**src/rtl/uart_pkg.sv**
```systemverilog
// Shared UART definitions used by the transmitter and the 16x-oversampled receiver.
package uart_pkg;

    localparam int UART_DATA_BITS     = 8;
    localparam int UART_TICKS_PER_BIT = 16;

    typedef enum logic [2:0] {
        UART_TX_IDLE   = 3'd0,
        UART_TX_START  = 3'd1,
        UART_TX_DATA   = 3'd2,
        UART_TX_STOP   = 3'd3,
        UART_TX_PARITY = 3'd4
    } uart_tx_state_e;

    // Even parity when odd=0; inverted for odd parity.
    function automatic logic uart_parity(input logic [UART_DATA_BITS-1:0] data,
                                         input logic odd);
        return (^data) ^ odd;
    endfunction

endpackage

```
**src/rtl/uart_tx_fifo.sv**
```systemverilog
// Synchronous show-ahead FIFO with sync active-low reset; DEPTH must be a power of 2 (>= 2).
module uart_tx_fifo #(
    parameter int WIDTH = 8,
    parameter int DEPTH = 4
) (
    input  logic             clk_i,
    input  logic             rst_ni,
    input  logic             push_i,
    input  logic             pop_i,
    input  logic [WIDTH-1:0] wdata_i,
    output logic [WIDTH-1:0] rdata_o,
    output logic             full_o,
    output logic             empty_o
);

    localparam int AW = (DEPTH > 1) ? $clog2(DEPTH) : 1;
    localparam int CW = AW + 1;

    logic [WIDTH-1:0] mem_q [DEPTH];
    logic [AW-1:0]    wr_ptr_q;
    logic [AW-1:0]    rd_ptr_q;
    logic [CW-1:0]    count_q;
    logic [CW-1:0]    count_d;
    logic             full_q;
    logic             empty_q;
    logic             do_push;
    logic             do_pop;

    // A write while full is dropped; simultaneous push/pop leaves the count alone.
    assign do_push = push_i && !full_q;
    assign do_pop  = pop_i && !empty_q;

    always_comb begin
        count_d = count_q;
        case ({do_push, do_pop})
            2'b10:   count_d = count_q + CW'(1);
            2'b01:   count_d = count_q - CW'(1);
            default: count_d = count_q;
        endcase
    end

    always_ff @(posedge clk_i) begin
        if (do_push) begin
            mem_q[wr_ptr_q] <= wdata_i;
        end
    end

    always_ff @(posedge clk_i) begin
        if (!rst_ni) begin
            wr_ptr_q <= '0;
            rd_ptr_q <= '0;
            count_q  <= '0;
            full_q   <= 1'b0;
            empty_q  <= 1'b1;
        end else begin
            if (do_push) begin
                wr_ptr_q <= wr_ptr_q + AW'(1);
            end
            if (do_pop) begin
                rd_ptr_q <= rd_ptr_q + AW'(1);
            end
            count_q <= count_d;
            full_q  <= (count_d == CW'(DEPTH));
            empty_q <= (count_d == '0);
        end
    end

    assign rdata_o = mem_q[rd_ptr_q];
    assign full_o  = full_q;
    assign empty_o = empty_q;

endmodule

```
**src/rtl/uart_transmitter.sv**
```systemverilog
// 8N1 UART transmitter, LSB first, fed by a small write FIFO and paced by a 16x baud enable.
// Define UART_TX_PARITY_EN to insert a parity bit (PARITY_ODD selects odd parity).
module uart_transmitter
    import uart_pkg::*;
#(
    parameter int FIFO_DEPTH    = 4,
    parameter int TICKS_PER_BIT = UART_TICKS_PER_BIT
`ifdef UART_TX_PARITY_EN
    ,
    parameter logic PARITY_ODD  = 1'b0
`endif
) (
    input  logic                      sys_clk,
    input  logic                      sys_rst_n,
    input  logic                      tx_clk_en,
    input  logic [UART_DATA_BITS-1:0] tx_data,
    input  logic                      tx_wr,
    output logic                      tx_full,
    output logic                      tx_empty,
    output logic                      tx_busy,
    output logic                      tx,
    output logic [2:0]                tx_state_dbg
);

    localparam int TW = (TICKS_PER_BIT > 1) ? $clog2(TICKS_PER_BIT) : 1;
    localparam int BW = $clog2(UART_DATA_BITS);

    uart_tx_state_e            state_q;
    logic [TW-1:0]             tick_q;
    logic [BW-1:0]             bit_idx_q;
    logic [UART_DATA_BITS-1:0] shift_q;
    logic                      tx_q;
    logic                      busy_q;
`ifdef UART_TX_PARITY_EN
    logic                      parity_q;
`endif

    logic [UART_DATA_BITS-1:0] fifo_rdata;
    logic                      fifo_empty;
    logic                      fifo_full;
    logic                      fifo_pop;
    logic                      tick_end;

    assign tick_end = (tick_q == TW'(TICKS_PER_BIT - 1));

    // The FSM pops on the same enable edge that drives the start bit, either from
    // IDLE or straight out of the last stop tick for gapless back-to-back frames.
    assign fifo_pop = tx_clk_en && !fifo_empty &&
                      ((state_q == UART_TX_IDLE) || ((state_q == UART_TX_STOP) && tick_end));

    uart_tx_fifo #(
        .WIDTH (UART_DATA_BITS),
        .DEPTH (FIFO_DEPTH)
    ) u_fifo (
        .clk_i   (sys_clk),
        .rst_ni  (sys_rst_n),
        .push_i  (tx_wr),
        .pop_i   (fifo_pop),
        .wdata_i (tx_data),
        .rdata_o (fifo_rdata),
        .full_o  (fifo_full),
        .empty_o (fifo_empty)
    );

    always_ff @(posedge sys_clk) begin
        if (!sys_rst_n) begin
            state_q   <= UART_TX_IDLE;
            tick_q    <= '0;
            bit_idx_q <= '0;
            shift_q   <= '0;
            tx_q      <= 1'b1;
            busy_q    <= 1'b0;
`ifdef UART_TX_PARITY_EN
            parity_q  <= 1'b0;
`endif
        end else if (tx_clk_en) begin
            tick_q <= tick_end ? '0 : tick_q + TW'(1);
            case (state_q)
                UART_TX_IDLE: begin
                    tick_q <= '0;
                    tx_q   <= 1'b1;
                    busy_q <= 1'b0;
                    if (fifo_pop) begin
                        shift_q <= fifo_rdata;
`ifdef UART_TX_PARITY_EN
                        parity_q <= uart_parity(fifo_rdata, PARITY_ODD);
`endif
                        tx_q    <= 1'b0;
                        busy_q  <= 1'b1;
                        state_q <= UART_TX_START;
                    end
                end
                UART_TX_START: begin
                    if (tick_end) begin
                        tx_q      <= shift_q[0];
                        bit_idx_q <= '0;
                        state_q   <= UART_TX_DATA;
                    end
                end
                UART_TX_DATA: begin
                    if (tick_end) begin
                        if (bit_idx_q != BW'(UART_DATA_BITS - 1)) begin
                            shift_q   <= shift_q >> 1;
                            tx_q      <= shift_q[1];
                            bit_idx_q <= bit_idx_q + BW'(1);
                        end else begin
`ifdef UART_TX_PARITY_EN
                            tx_q    <= parity_q;
                            state_q <= UART_TX_PARITY;
`else
                            tx_q    <= 1'b1;
                            state_q <= UART_TX_STOP;
`endif
                        end
                    end
                end
`ifdef UART_TX_PARITY_EN
                UART_TX_PARITY: begin
                    if (tick_end) begin
                        tx_q    <= 1'b1;
                        state_q <= UART_TX_STOP;
                    end
                end
`endif
                UART_TX_STOP: begin
                    if (tick_end) begin
                        if (fifo_pop) begin
                            shift_q <= fifo_rdata;
`ifdef UART_TX_PARITY_EN
                            parity_q <= uart_parity(fifo_rdata, PARITY_ODD);
`endif
                            tx_q    <= 1'b0;
                            state_q <= UART_TX_START;
                        end else begin
                            tx_q    <= 1'b1;
                            busy_q  <= 1'b0;
                            state_q <= UART_TX_IDLE;
                        end
                    end
                end
                default: begin
                    tick_q  <= '0;
                    tx_q    <= 1'b1;
                    busy_q  <= 1'b0;
                    state_q <= UART_TX_IDLE;
                end
            endcase
        end
    end

    assign tx           = tx_q;
    assign tx_busy      = busy_q;
    assign tx_full      = fifo_full;
    assign tx_empty     = fifo_empty;
    assign tx_state_dbg = state_q;

endmodule
```
**config.mk**
```make
export PLATFORM = asap7
export DESIGN_NAME = uart_transmitter
export DESIGN_NICKNAME = d
export VERILOG_FILES = /design/src/rtl/uart_pkg.sv /design/src/rtl/uart_tx_fifo.sv /design/src/rtl/uart_transmitter.sv
export SDC_FILE = /design/constraint.sdc
export NUM_CORES = 1
export LEC_CHECK = 0
export ABC_AREA = 1
export BUFFER_PORTS_ARGS = -buffer_cell BUFx2_ASAP7_75t_R
export CAP_MARGIN = 20
export CORE_ASPECT_RATIO = 1.4
export CORE_UTILIZATION = 51
export CORNER = BC
export DETAILED_ROUTE_END_ITERATION = 6
export PLACE_DENSITY = 0.7
export SKIP_CTS_REPAIR_TIMING = 1
export SLEW_MARGIN = 20
export SYNTH_ARGS = -nofsm -noshare
export SYNTH_HDL_FRONTEND = slang
export SYNTH_HIERARCHICAL = 1
export SYNTH_MINIMUM_KEEP_SIZE = 0
export SYNTH_SLANG_ARGS = --single-unit
```
**constraint.sdc**
```tcl
# times in ps, capacitances in fF
create_clock -name sys_clk -period 376 [get_ports sys_clk]
set_clock_uncertainty 5 [all_clocks]
set_input_delay 75.2 -clock sys_clk [delete_from_list [all_inputs] [get_ports sys_clk]]
set_output_delay 75.2 -clock sys_clk [all_outputs]
set_load 1 [all_outputs]
```
==> results of run 1 <==
registers in the layout (all words and copies together) (netlist names), named ones only:
register         count
u_fifo/mem_q        32
shift_q              8
tick_q               4
bit_idx_q            3
u_fifo/count_q       3
tx_state_dbg         2
u_fifo/rd_ptr_q      2
u_fifo/wr_ptr_q      2
tx                   1
tx_busy              1
u_fifo/empty_o       1
u_fifo/full_o        1
layout by cell type (no fill, tap or decap), types with 2 or more instances in the layout:
master and count:
AO21x1 62, DFFHQNx1 62, NOR2x1 55, NAND2x1 30, INVx1 23, OAI21x1 21, BUFx2 17, OA21x2 16
AND2x2 13, AOI21x1 9, BUFx4 9, NOR2x2 6, AND2x4 6, AND3x1 6, AO21x2 5, NOR3x1 4
INVx3 4, INVx2 3, NAND2x2 3, OR3x1 2, NAND3x1 2, BUFx12 2, XOR2x2 2
per-layer routing:
| layer | share of wire (%) | GRT usage (%) | vias up | wire length [um] |
|---|---|---|---|---|
| M1 | - | - | 1172 | - |
| M2 | 41 | 14.1 | 1497 | 273 |
| M3 | 52 | 13.9 | 71 | 348 |
| M4 | 4.6 | 2.19 | 20 | 31 |
| M5 | 3.1 | 2.83 | 0 | 21 |
| M6 | 0 | 0 | 0 | 0 |
| M7 | 0 | 0 | - | 0 |
critical path, delay by kind of cell:
family | cells | cell delay (ps)
AO/OA/AOI/OAI | 2 | 23
XOR/XNOR | 2 | 47
buffers and inverters | 2 | 53
AND/OR/NAND/NOR | 4 | 74
how the worst max path moves through the flow:
stage | end | depth (start not counted) | start | slack (ps)
finish | u_fifo/empty_o$_SDFF_PN1_ | 10 | tx_clk_en | 128
detailed placement | u_fifo/full_o$_SDFF_PN0_ | 10 | tx_clk_en | 81
floorplan | u_fifo/empty_o$_SDFF_PN1_ | 9 | tx_clk_en | 142
global route | u_fifo/empty_o$_SDFF_PN1_ | 8 | tx_state_dbg[0]$_SDFFE_PN0P_ | 121
global placement | u_fifo/full_o$_SDFF_PN0_ | 10 | tx_clk_en | 84
CTS | u_fifo/empty_o$_SDFF_PN1_ | 10 | tx_clk_en | 130
kinds of logic after synthesis:
kind of cell           count (synthesis)  share of synthesized area [%]
other                                  1                         0.0943
XOR/XNOR                               4                           1.41
AO/OA/AOI/OAI                        116                           25.0
AND/OR/NAND/NOR                      127                           26.8
flip-flops                            62                           39.0
buffers and inverters                 45                           7.76
through the flow:
stage	total power [mW]	hold WS, ps	util [%]	instance area, um^2
after floorplan	0.772	38.7	-	46.4
after global placement	0.788	39.2	53.9	47.7
after detailed placement	0.790	39.7	53.9	47.7
after CTS	0.987	39.6	55.9	49.5
after global routing	1.01	38.4	55.9	49.5
final	0.982	39.5	55.9	49.5
cell usage after synthesis, drive strengths merged:
master / number / area [um^2]
AOI211: 1 / 0.175
XOR2: 3 / 0.496
NAND2: 33 / 3.06
AO21: 67 / 5.93
NOR2: 61 / 5.69
NOR3: 4 / 0.642
INV: 27 / 1.25
OA31: 1 / 0.219
OR3: 2 / 0.175
XNOR2: 1 / 0.160
DFFHQN: 62 / 18.1
OA211: 1 / 0.117
AND2: 19 / 2.01
NAND3: 2 / 0.321
BUF: 18 / 2.35
AND3: 6 / 0.525
OA21: 16 / 1.63
TIELO: 1 / 0.0437
OAI21: 21 / 2.45
AOI21: 9 / 1.05
layout make-up:
| class | instances | area, um^2 | area share (%) |
|---|---|---|---|
| repair buffers | 17 | 1.24 | 2.50 |
| flip-flops and latches | 62 | 18.1 | 36.5 |
| well taps | 82 | 2.39 | 4.83 |
| clock inverters | 4 | 0.321 | 0.648 |
| clock buffers | 12 | 1.50 | 3.03 |
| multi-input cells | 247 | 24.7 | 49.8 |
| inverters | 27 | 1.25 | 2.53 |
| tie cells | 1 | 0.0437 | 0.0884 |
power groups by stage:
stage                     clock [mW]  sequential, mW  combinational (mW)
after global placement             0           0.461               0.327
after CTS                      0.205           0.453               0.329
after detailed placement           0           0.462               0.328
final                          0.202           0.452               0.328
after floorplan                    0           0.449               0.323
after global routing           0.212           0.458               0.345
==> results.md, run 1 <==
- The run finished with clean final reports.
- The end of the worst register-to-register path is u_fifo/empty_o$_SDFF_PN1_.
- The worst-case hold path end point is tx_busy$_SDFFE_PN0P_.
- The worst hold path passes through 3 cells.
- The first-pass GRT wire length is 1.15 mm.
- The worst reg2reg path startpoint is tx_state_dbg[0]$_SDFFE_PN0P_.
- Measured along the y axis, the die boundary spans 13.3 um.
- The peak ir drop on the vdd network is 4270 uV.
- Setup slack on the critical path of the routed design comes to 128 ps.
- The Yosys warning count is 33.
- The tightest slew margin relative to the limit is 64.9%.
- The clock drives 62 sinks.
- Counting every net in the synthesized netlist gives 367.
- The overflow left after global routing is 0.
- The core region is 88.5 um^2.
- The total vias in the final route is 2760.
- Among all stages on the critical path, the largest delay is contributed by INVx1.
- The clock slew at the register clock pins of the worst setup and hold paths is 17 ps.
- In the final layout, the share of cells above drive strength 1 is 24.6%.
- In the finished design, the share of the clock period the worst path needs comes to 66.0%.
- Synthesis produced 355 cells.
- In this run the static leakage power is 28.8 nW.
- The post-detailed-route wirelength per cell is 1.49 um.
- The worst reg-to-reg setup slack is 130 ps.
- Global routing used 6.75% of the available tracks across all layers.
- The number of cells in the design after placement is 436.
- The horizontal die dimension is 10.1 um.
- In this run the mean area of a mapped cell was 0.131 um^2.
- Compared with the post-synthesis result, the final layout area differs by 6.70%.
- The classification of the worst setup path is in2reg.
- Internal power comes to 0.663 mW.
- The final critical-path required period is 248 ps.
- The number of DRC markers after the initial detailed-route iteration is 45.
- Clock tree synthesis inserted a total of 9 buffers.
- The first detailed-routing pass ran for 3 iterations.
- TritonCTS built the clock tree.
- For this run, the number of standard cells in the final layout without fillers is 452.
- Setup violations remaining at the end of the flow were counted as 0.
- The register bit total from synthesis is 62.
- The routability-driven placement congestion ratio is 0.546.
- The total DRC errors in the routed layout is 0.
- Entering global routing, the biggest net connects 20 pins.
- The number of global-route vias before repair is 2657.
- The sequential-to-total area share from yosys stat is 39.0%.
- The critical path goes through BUFx2 -> INVx1 -> NOR2x2 -> NAND2x2 -> NOR2x2 -> NAND2x2 -> XOR2x1 -> XOR2x2 -> OAI21x1 -> OAI21x1.
- Net switching is 32.5% of the power.
- The path depth of the worst reg2reg path is 8.
- The insertion delay to the later sink of the worst-skew pair is 46 ps.
- The clock network is responsible for 20.5% of the overall power.
- The start point of the worst hold path is tx_busy$_SDFFE_PN0P_.
- During I/O placement, the number of pins put on the boundary was 19.
- The launching element type of the critical path is an input port.
- Registers are responsible for 46.1% of the overall power.
- The remaining number of nets flagged by the antenna check after routing is 0.
- The count of final hold-check violations was 0.
- The mapped netlist covers 46.4 um^2.
- The setup TNS is 0 ps.
- The data arrival time of the critical path is 276 ps.
- Data on the critical path is required at its endpoint by 404 ps.
- The slew at the pin with the worst max-slew slack is 112 ps.
- Counting the fill cells in the layout gives 502.
- The peak per-stage delay on the critical path is 39 ps.
- Setup repair after global routing left no endpoint under its margin.
- The type of destination of the critical path is a flop.
- Counting along the longest clock path gives a buffer depth of 2.
- Summed over all layers, the routed wires come to 673 um.
- The root buffer cell chosen for the clock tree is BUFx4.
- The ratio of routed vias to standard cells is 6.11.
- The number of port buffers is 17.
- In this run the worst path has a maximum fanout of 11.
- The tightest min-delay check is of the reg2reg type.
- The HPWL reported at the end of detailed placement is 472 um.
- The H-tree was split into 3 levels.
- Summed over all nets, the switching power comes to 0.319 mW.
- Across the run, the number of max-cap violations was 0.
- The share of total power in combinational logic is 33.4%.
- The number of max-slew violations in the final report is 0.
- The starting density of the core is 52.4%.
- Counting distinct cell types in the post-synthesis netlist gives 32.
- The number of nets in the layout is 377.
- For this run, the top clock speed supported by timing is 4030 MHz.
- The number of antenna diodes in the final layout is 0.
- The power per standard cell area is 19800 nW/um^2.
- The number of placement rows is 41.
- The overall die area is 134 um^2.
- Prior to clock tree synthesis, the placed netlist has a worst setup slack of 81.1 ps.
Note: power is estimated with default switching activity, not from simulation.
==> inputs of run 2 (changes only) <==
--- a/config.mk
+++ b/config.mk
@@ -12,7 +12,7 @@
 export CORE_UTILIZATION = 51
 export CORNER = BC
 export DETAILED_ROUTE_END_ITERATION = 6
-export PLACE_DENSITY = 0.7
+export PLACE_DENSITY = 0.73
 export SKIP_CTS_REPAIR_TIMING = 1
 export SLEW_MARGIN = 20
 export SYNTH_ARGS = -nofsm -noshare
==> constraint.sdc (replaced) <==
# times in ps, capacitances in fF
create_clock -name sys_clk -period 200 [get_ports sys_clk]
set_clock_uncertainty 5 [all_clocks]
set_input_delay 40 -clock sys_clk [delete_from_list [all_inputs] [get_ports sys_clk]]
set_output_delay 40 -clock sys_clk [all_outputs]
set_load 1 [all_outputs]
==> results.md, run 2 (synthesis gave the netlist of run 1 again) <==
- Data arrives at the worst endpoint at 235 ps.
- The number of max-slew violations in the final report came to 0.
- The launching element type of the critical path is a flop.
- Summed over all layers, the global routing overflow is 0.
- The total area inside the core boundary comes to 88.5 um^2.
- The fraction of the cycle the final worst path needs is 101%.
- After layout, the worst setup slack is -1.68 ps.
- The buffering stage count on the worst path with inverters included is 2.
- The number of buffers on the longest clock path is 2.
- The ratio of routed vias to standard cells is 5.93.
- The first global-routing pass estimated 1.18 mm of wire.
- The cell seen most often among critical-path stages is NAND2x2.
- The horizontal die dimension is 10.1 um.
- Input and output buffers added on the ports amount to 17.
- The number of fillers in the final layout is 474.
- The flip-flop count of the largest register, all copies and words added is 32.
- The starting density of the core is 52.4%.
- For the worst-skew pair, the clock arrives at the later sink with an insertion delay of 46 ps.
- Once detail routing completed, the nets flagged for antenna violations numbered 0.
- For this design the ratio of total power to cell area is 37700 nW/um^2.
- The first detailed-routing pass ran for 2 iterations.
- The overall die area is 134 um^2.
- The number of cells in the design after placement is 462.
- The maximum number of pins on one net before global-route repair is 18.
- The total power of the final layout is 2.01 mW.
- The area overhead of the layout relative to synthesis is 14.7%.
- The number of top-level pins is 19.
- The clock slew at the register clock pins of the worst setup and hold paths is 17 ps.
- The overall routed net length is 692 um.
- The run finished, with violations left.
- The number of antenna diodes in the final layout is 0.
- Setup repair after global routing could not meet its margin everywhere.
- The top cell types in the final layout, fill and taps aside, are 62 x AO21x1, 62 x DFFHQNx1, 54 x NOR2x1, 30 x NAND2x1, 28 x BUFx3.
- The top cell family by delay on the critical path is simple AND/OR/NAND/NOR gates.
- The number of nets in the layout is 411.
- The leakage power summed over all cells is 33.3 nW.
- The worst setup path is of the reg2reg kind.
- The total number of H-tree levels is 3.
- The floorplan has 41 rows.
- STA classifies the critical path endpoint as a flop.
- The tightest hold path in the finished design has a slack of 4.16 ps.
- The final route contains 2883 vias.
- The total DRC errors in the routed layout is 0.
- On the worst path, the slowest cell contributes a delay of 46 ps.
- The HPWL reported at the end of detailed placement is 499 um.
- At the worst endpoint, the required time is 234 ps.
- Traced cell by cell, the critical path runs through XNOR2x2 -> NAND2x2 -> NOR2x2 -> NAND2x2 -> BUFx6f -> OAI21x1 -> NAND2x1 -> NOR2x1 -> BUFx3 -> NOR3x1.
- The clock tree from TritonCTS is done.
- The register ranked first by flip-flop count is u_fifo/mem_q.
- The die is 13.3 um tall.
- For this run, global-route usage on M2 was measured as 13.4%.
- The final critical-path required period is 202 ps.
- The first routing iteration left 51 violations.
- The post-detailed-route wirelength per cell is 1.42 um.
- Across the VDD grid, the largest voltage drop is 10100 uV.
- The tree built by TritonCTS fans out to 62 sinks.
- The path class of the lowest-slack min-delay path is in2reg.
- Static timing analysis puts the maximum clock frequency at 4960 MHz.
- The max-cap violation count is 0.
- The number of global-route vias before repair was 2866.
- The largest registers in the layout are u_fifo/mem_q x32, shift_q x8, tick_q x4.
- Excluding fillers, the count of instances in the completed layout stands at 486.
- Cells fill 60.2% of the core in the end.
- Clock tree synthesis selected as its root buffer the cell BUFx4.
- The most heavily used metal layer in global routing is M3.
- The CTS buffer count is 9.
- Headroom to the max-slew limit came out at 84.7%.
- The M3 track demand over resource in global routing is 14.8%.
- On the critical path, the stage with the largest delay is an instance of DFFHQNx1.
- The final count of negative-setup-slack endpoints is 3.
- The congestion estimate from routability-driven global placement came to 0.541.
- The post-placement setup slack is -8.82 ps.
- At the pin with the least slew margin, the transition time is 49.0 ps.
- The checks that failed: negative setup slack.
- Global routing consumed, on the M4 layer, 2.34% of the routing resources.
- The total routing resource utilization after global routing is 6.90%.
- In the final layout, the share of cells above drive strength 1 is 31.2%.
- The worst-path maximum fanout is 3.
- The count of final hold-check violations is 0.
[run 2: changes by cell type in the layout (fill, tap and decap cells not counted), moves of 2 or more]
cell and delta:
BUFx12 -2, BUFx24 +2, BUFx3 +28, BUFx6f +5
[run 2: stage by stage]
step,instance area [um^2],TNS [ps]
2_1_floorplan,46.4,-80.9
3_3_place_gp,50.1,-11.9
3_5_place_dp,50.1,-17.4
4_1_cts,52.4,-6.74
5_1_grt,53.2,-50.2
6_report,53.2,-3.50
[run 2: area by class of cell]
| cell class | instances | area [um^2] | area share, % |
|---|---|---|---|
| Clock inverter | 3 | 0.219 | 0.411 |
| Tap cell | 82 | 2.39 | 4.49 |
| Sequential cell | 62 | 18.1 | 34.0 |
| Inverter | 27 | 1.25 | 2.36 |
| Clock buffer | 13 | 2.03 | 3.81 |
| Tie cell | 1 | 0.0437 | 0.0822 |
| Multi-Input combinational cell | 247 | 24.7 | 46.4 |
| Timing Repair Buffer | 51 | 4.49 | 8.44 |
[run 2: routing by layer]
layer,vias to the layer above,share of wire (%),wire length [um]
M7,-,0,0
M6,0,0,0
M5,2,3.0,21
M4,19,4.6,32
M3,61,53,365
M2,1561,39,273
M1,1240,-,-
[run 2: path summary, 6_finish.rpt]
| kind | startpoint | to | slack, ps | depth (start not counted) |
|---|---|---|---|---|
| max | tx_state_dbg[1]$_SDFFE_PN0P_ | u_fifo/count_q[1]$_SDFF_PN0_ | -2 | 10 |
| min | tx_data[6] | u_fifo/mem_q[3][6]$_DFFE_PP_ | 4 | 2 |
| max reg2reg | tx_state_dbg[1]$_SDFFE_PN0P_ | u_fifo/count_q[1]$_SDFF_PN0_ | -2 | 10 |
| min reg2reg | tx_busy$_SDFFE_PN0P_ | tx_busy$_SDFFE_PN0P_ | 39 | 3 |
[run 2: report_power, final]
group	total [mW]	switching (mW)	leakage (nW)	internal, mW
Combinational	0.718	0.329	21.7	0.388
Clock	0.453	0.182	1.92	0.271
Sequential	0.836	0.107	9.68	0.729
==> inputs of run 3 (changes only) <==
--- a/config.mk
+++ b/config.mk
@@ -11,8 +11,10 @@
 export CORE_ASPECT_RATIO = 1.4
 export CORE_UTILIZATION = 51
 export CORNER = BC
+export CTS_BUF_LIST = BUFx8_ASAP7_75t_R
 export DETAILED_ROUTE_END_ITERATION = 6
 export PLACE_DENSITY = 0.73
+export SETUP_SLACK_MARGIN = 40.0
 export SKIP_CTS_REPAIR_TIMING = 1
 export SLEW_MARGIN = 20
 export SYNTH_ARGS = -nofsm -noshare
==> results.md, run 3 (synthesis gave the netlist of run 1 again) <==
- The run finished, with violations left.
- The checks that failed: negative setup slack.
- Across the VDD grid, the largest voltage drop is 9620 uV.
- The count of final hold-check violations came to 0.
- The internal power is 1.40 mW.
- The number of fillers in the final layout is 482.
- The routed design could run at a clock period as short as 200 ps.
- The number of max-slew violations in the final report is 0.
- The multi-input combinational cells in the finished layout cover a total of 25.2 um^2.
- The tightest slew margin relative to the limit is 83.2%.
- The routed layout has 2963 vias.
- The first global-routing pass estimated 1.22 mm of wire.
- The wire length on M4 is 36 um.
- The number of port buffers is 17.
- The setup TNS is -0.0736 ps.
- The launching element type of the critical path is a flop.
- In the final routing, the length of wire on M2 measures 282 um.
- The detailed router finished its first iteration with 37 violations.
- The max-cap violation count is 0.
- In the layout the commonest cells are 62 x AO21x1, 62 x DFFHQNx1, 50 x NOR2x1, 35 x BUFx3, 28 x NAND2x1.
- Along the worst hold path, the cell count comes to 2.
- The worst register-to-register path has a depth of 8.
- The total area inside the core boundary comes to 88.5 um^2.
- The clock tree from TritonCTS is done.
- Summed over all nets, the half-perimeter wirelength after detailed placement is 506 um.
- Combinational logic is responsible for 37.0% of the overall power.
- The classification of the worst setup path is reg2reg.
- The clock slew at the register clock pins of the worst setup and hold paths is 11 ps.
- Dividing total power by cell area gives a power density of 37200 nW/um^2.
- The total power of the final layout is 2.03 mW.
- The fraction of the cycle the final worst path needs is 100%.
- Setup repair after global routing could not meet its margin everywhere.
- In the final layout, the registers with the most flip-flops are u_fifo/mem_q x32, shift_q x8, tick_q x4.
- Routability-driven placement finished with a final weighted congestion of 0.537.
- Relative to the synthesized area, the layout overhead comes to 17.8%.
- The remaining number of nets flagged by the antenna check after routing is 0.
- The post-layout worst setup margin is -0.0736 ps.
- The peak per-stage delay on the critical path is 45 ps.
- Static timing analysis puts the maximum clock frequency at 5000 MHz.
- Counting buffers and inverters, the worst setup path is 8 cells deep.
- The number of global-route vias before repair is 2812.
- At the end of the flow, the number of nets in the layout was 417.
- The switching power total is 0.632 mW.
- The CTS buffer count is 9.
- The number of top-level pins is 19.
- The starting density of the core is 52.4%.
- The buffer cell driving the clock tree root is BUFx8.
- Walking the worst path, the cells encountered are XNOR2x2 -> NAND2x2 -> NOR2x2 -> NAND2x2 -> XOR2x1 -> XOR2x2 -> OAI21x1 -> OAI21x1.
- The ratio of routed vias to standard cells is 6.02.
- The total DRC errors in the routed layout is 0.
- The overall routed net length is 721 um.
- The H-tree was split into 3 levels.
- Summed over all layers, the global routing overflow is 0.
- The fraction of final layout cells with drive strength greater than 1 is 34.4%.
- The leakage power summed over all cells is 35.0 nW.
- The min-delay analysis places its worst path in the category in2reg.
- Counting every sink on the clock net gives 62.
- The horizontal die dimension is 10.1 um.
- Together, buffers and inverters on the worst path number 0.
- The area taken by flip-flops and latches is 18.1 um^2.
- For the pin with the worst max-slew slack, the measured transition is 53.9 ps.
- The register with the most flip-flops in the layout has 32 of them.
- Setup violations remaining at the end of the flow were counted as 1.
- The total routing resource utilization after global routing is 7.10%.
- At the worst endpoint, the required time is 225 ps.
- The repair_antennas step left the layout with diodes totalling 0.
- Data arrives at the worst endpoint at 225 ps.
- The part of the total power dissipated in the clock network is 21.5%.
- Measured on the finished design, the core utilization comes to 61.7%.
- The number of buffers on the longest clock path is 2.
- Entering global routing, the biggest net connects 18 pins.
- Along the worst path, the maximum fanout reaches 5.
- The number of placement rows is 41.
- For the worst-skew pair, the clock arrives at the later sink with an insertion delay of 40 ps.
- The register ranked first by flip-flop count is u_fifo/mem_q.
- The detailed-router iteration count before antenna repair is 3.
- The top cell family by delay on the critical path is XOR/XNOR gates.
- The overall die height is 13.3 um.
- The worst setup path is captured at a flop.
- The switching power as a share of total power is 31.1%.
- The floorplan step defined a die boundary enclosing 134 um^2.
- The post-detailed-route wirelength per cell is 1.47 um.
- The share of total power dissipated in sequential elements is 41.5%.
- The critical-path cell with the highest stage delay is DFFHQNx1.
- The M3 layer wire length in the routed design is 383 um.
[run 3: cell types whose count changed in the layout (fill, tap and decap cells not counted), sizes merged]
| cell | delta |
|---|---|
| INV | +2 |
| BUF | +4 |
[run 3: layer usage]
metal | global-route usage [%] | share of wire (%) | up-vias
M7 | 0 | 0 | -
M6 | 0 | 0 | 0
M5 | 2.77 | 2.6 | 0
M4 | 2.53 | 5.0 | 20
M3 | 15.0 | 53 | 79
M2 | 14.4 | 39 | 1612
M1 | - | - | 1252
[run 3: path summary, 6_finish.rpt]
kind	start	end	slack, ps
max	tx_state_dbg[0]$_SDFFE_PN0P_	u_fifo/empty_o$_SDFF_PN1_	-0.07
min	tx_data[5]	u_fifo/mem_q[2][5]$_DFFE_PP_	12
max reg2reg	tx_state_dbg[0]$_SDFFE_PN0P_	u_fifo/empty_o$_SDFF_PN1_	-0.07
min reg2reg	tx_busy$_SDFFE_PN0P_	tx_busy$_SDFFE_PN0P_	39
[run 3: worst reg2reg max path: cells and delay by family (launching register included)]
| kind | cells | stage delay [ps] |
|---|---|---|
| AOI/OAI and AO/OA | 2 | 23 |
| DFF | 1 | 45 |
| and+or+nand+nor | 3 | 40 |
| xor gates and xnor gates | 3 | 78 |
[run 3: cell type report]
class / count / share of cell area (%)
clock buffer: 11 / 3.52
clock inverter: 5 / 0.561
inverter: 27 / 2.46
multi-input combinational: 247 / 46.2
sequential: 62 / 33.1
tap: 82 / 4.38
tie: 1 / 0.0801
timing repair buffer: 57 / 9.74
[run 3: power by group through the flow]
stage | clock (mW) | combinational [mW] | sequential [mW]
floorplan | 0 | 0.607 | 0.845
CTS | 0.440 | 0.697 | 0.841
global placement | 0 | 0.689 | 0.853
finish | 0.437 | 0.752 | 0.843
detailed placement | 0 | 0.694 | 0.854
global route | 0.458 | 0.786 | 0.851
[run 3: stage by stage]
| step | hold slack [ps] | setup slack (ps) | cell area, um^2 | std cells |
|---|---|---|---|---|
| after global routing | 10.3 | -5.91 | 54.6 | 492 |
| after floorplan | 29.6 | -21.2 | 46.4 | 355 |
| after detailed placement | 38.8 | -7.61 | 50.1 | 462 |
| after global placement | 38.8 | -6.45 | 50.1 | 462 |
| after CTS | 11.4 | -0.497 | 52.4 | 478 |
| final | 12.2 | -0.0736 | 54.6 | 492 |
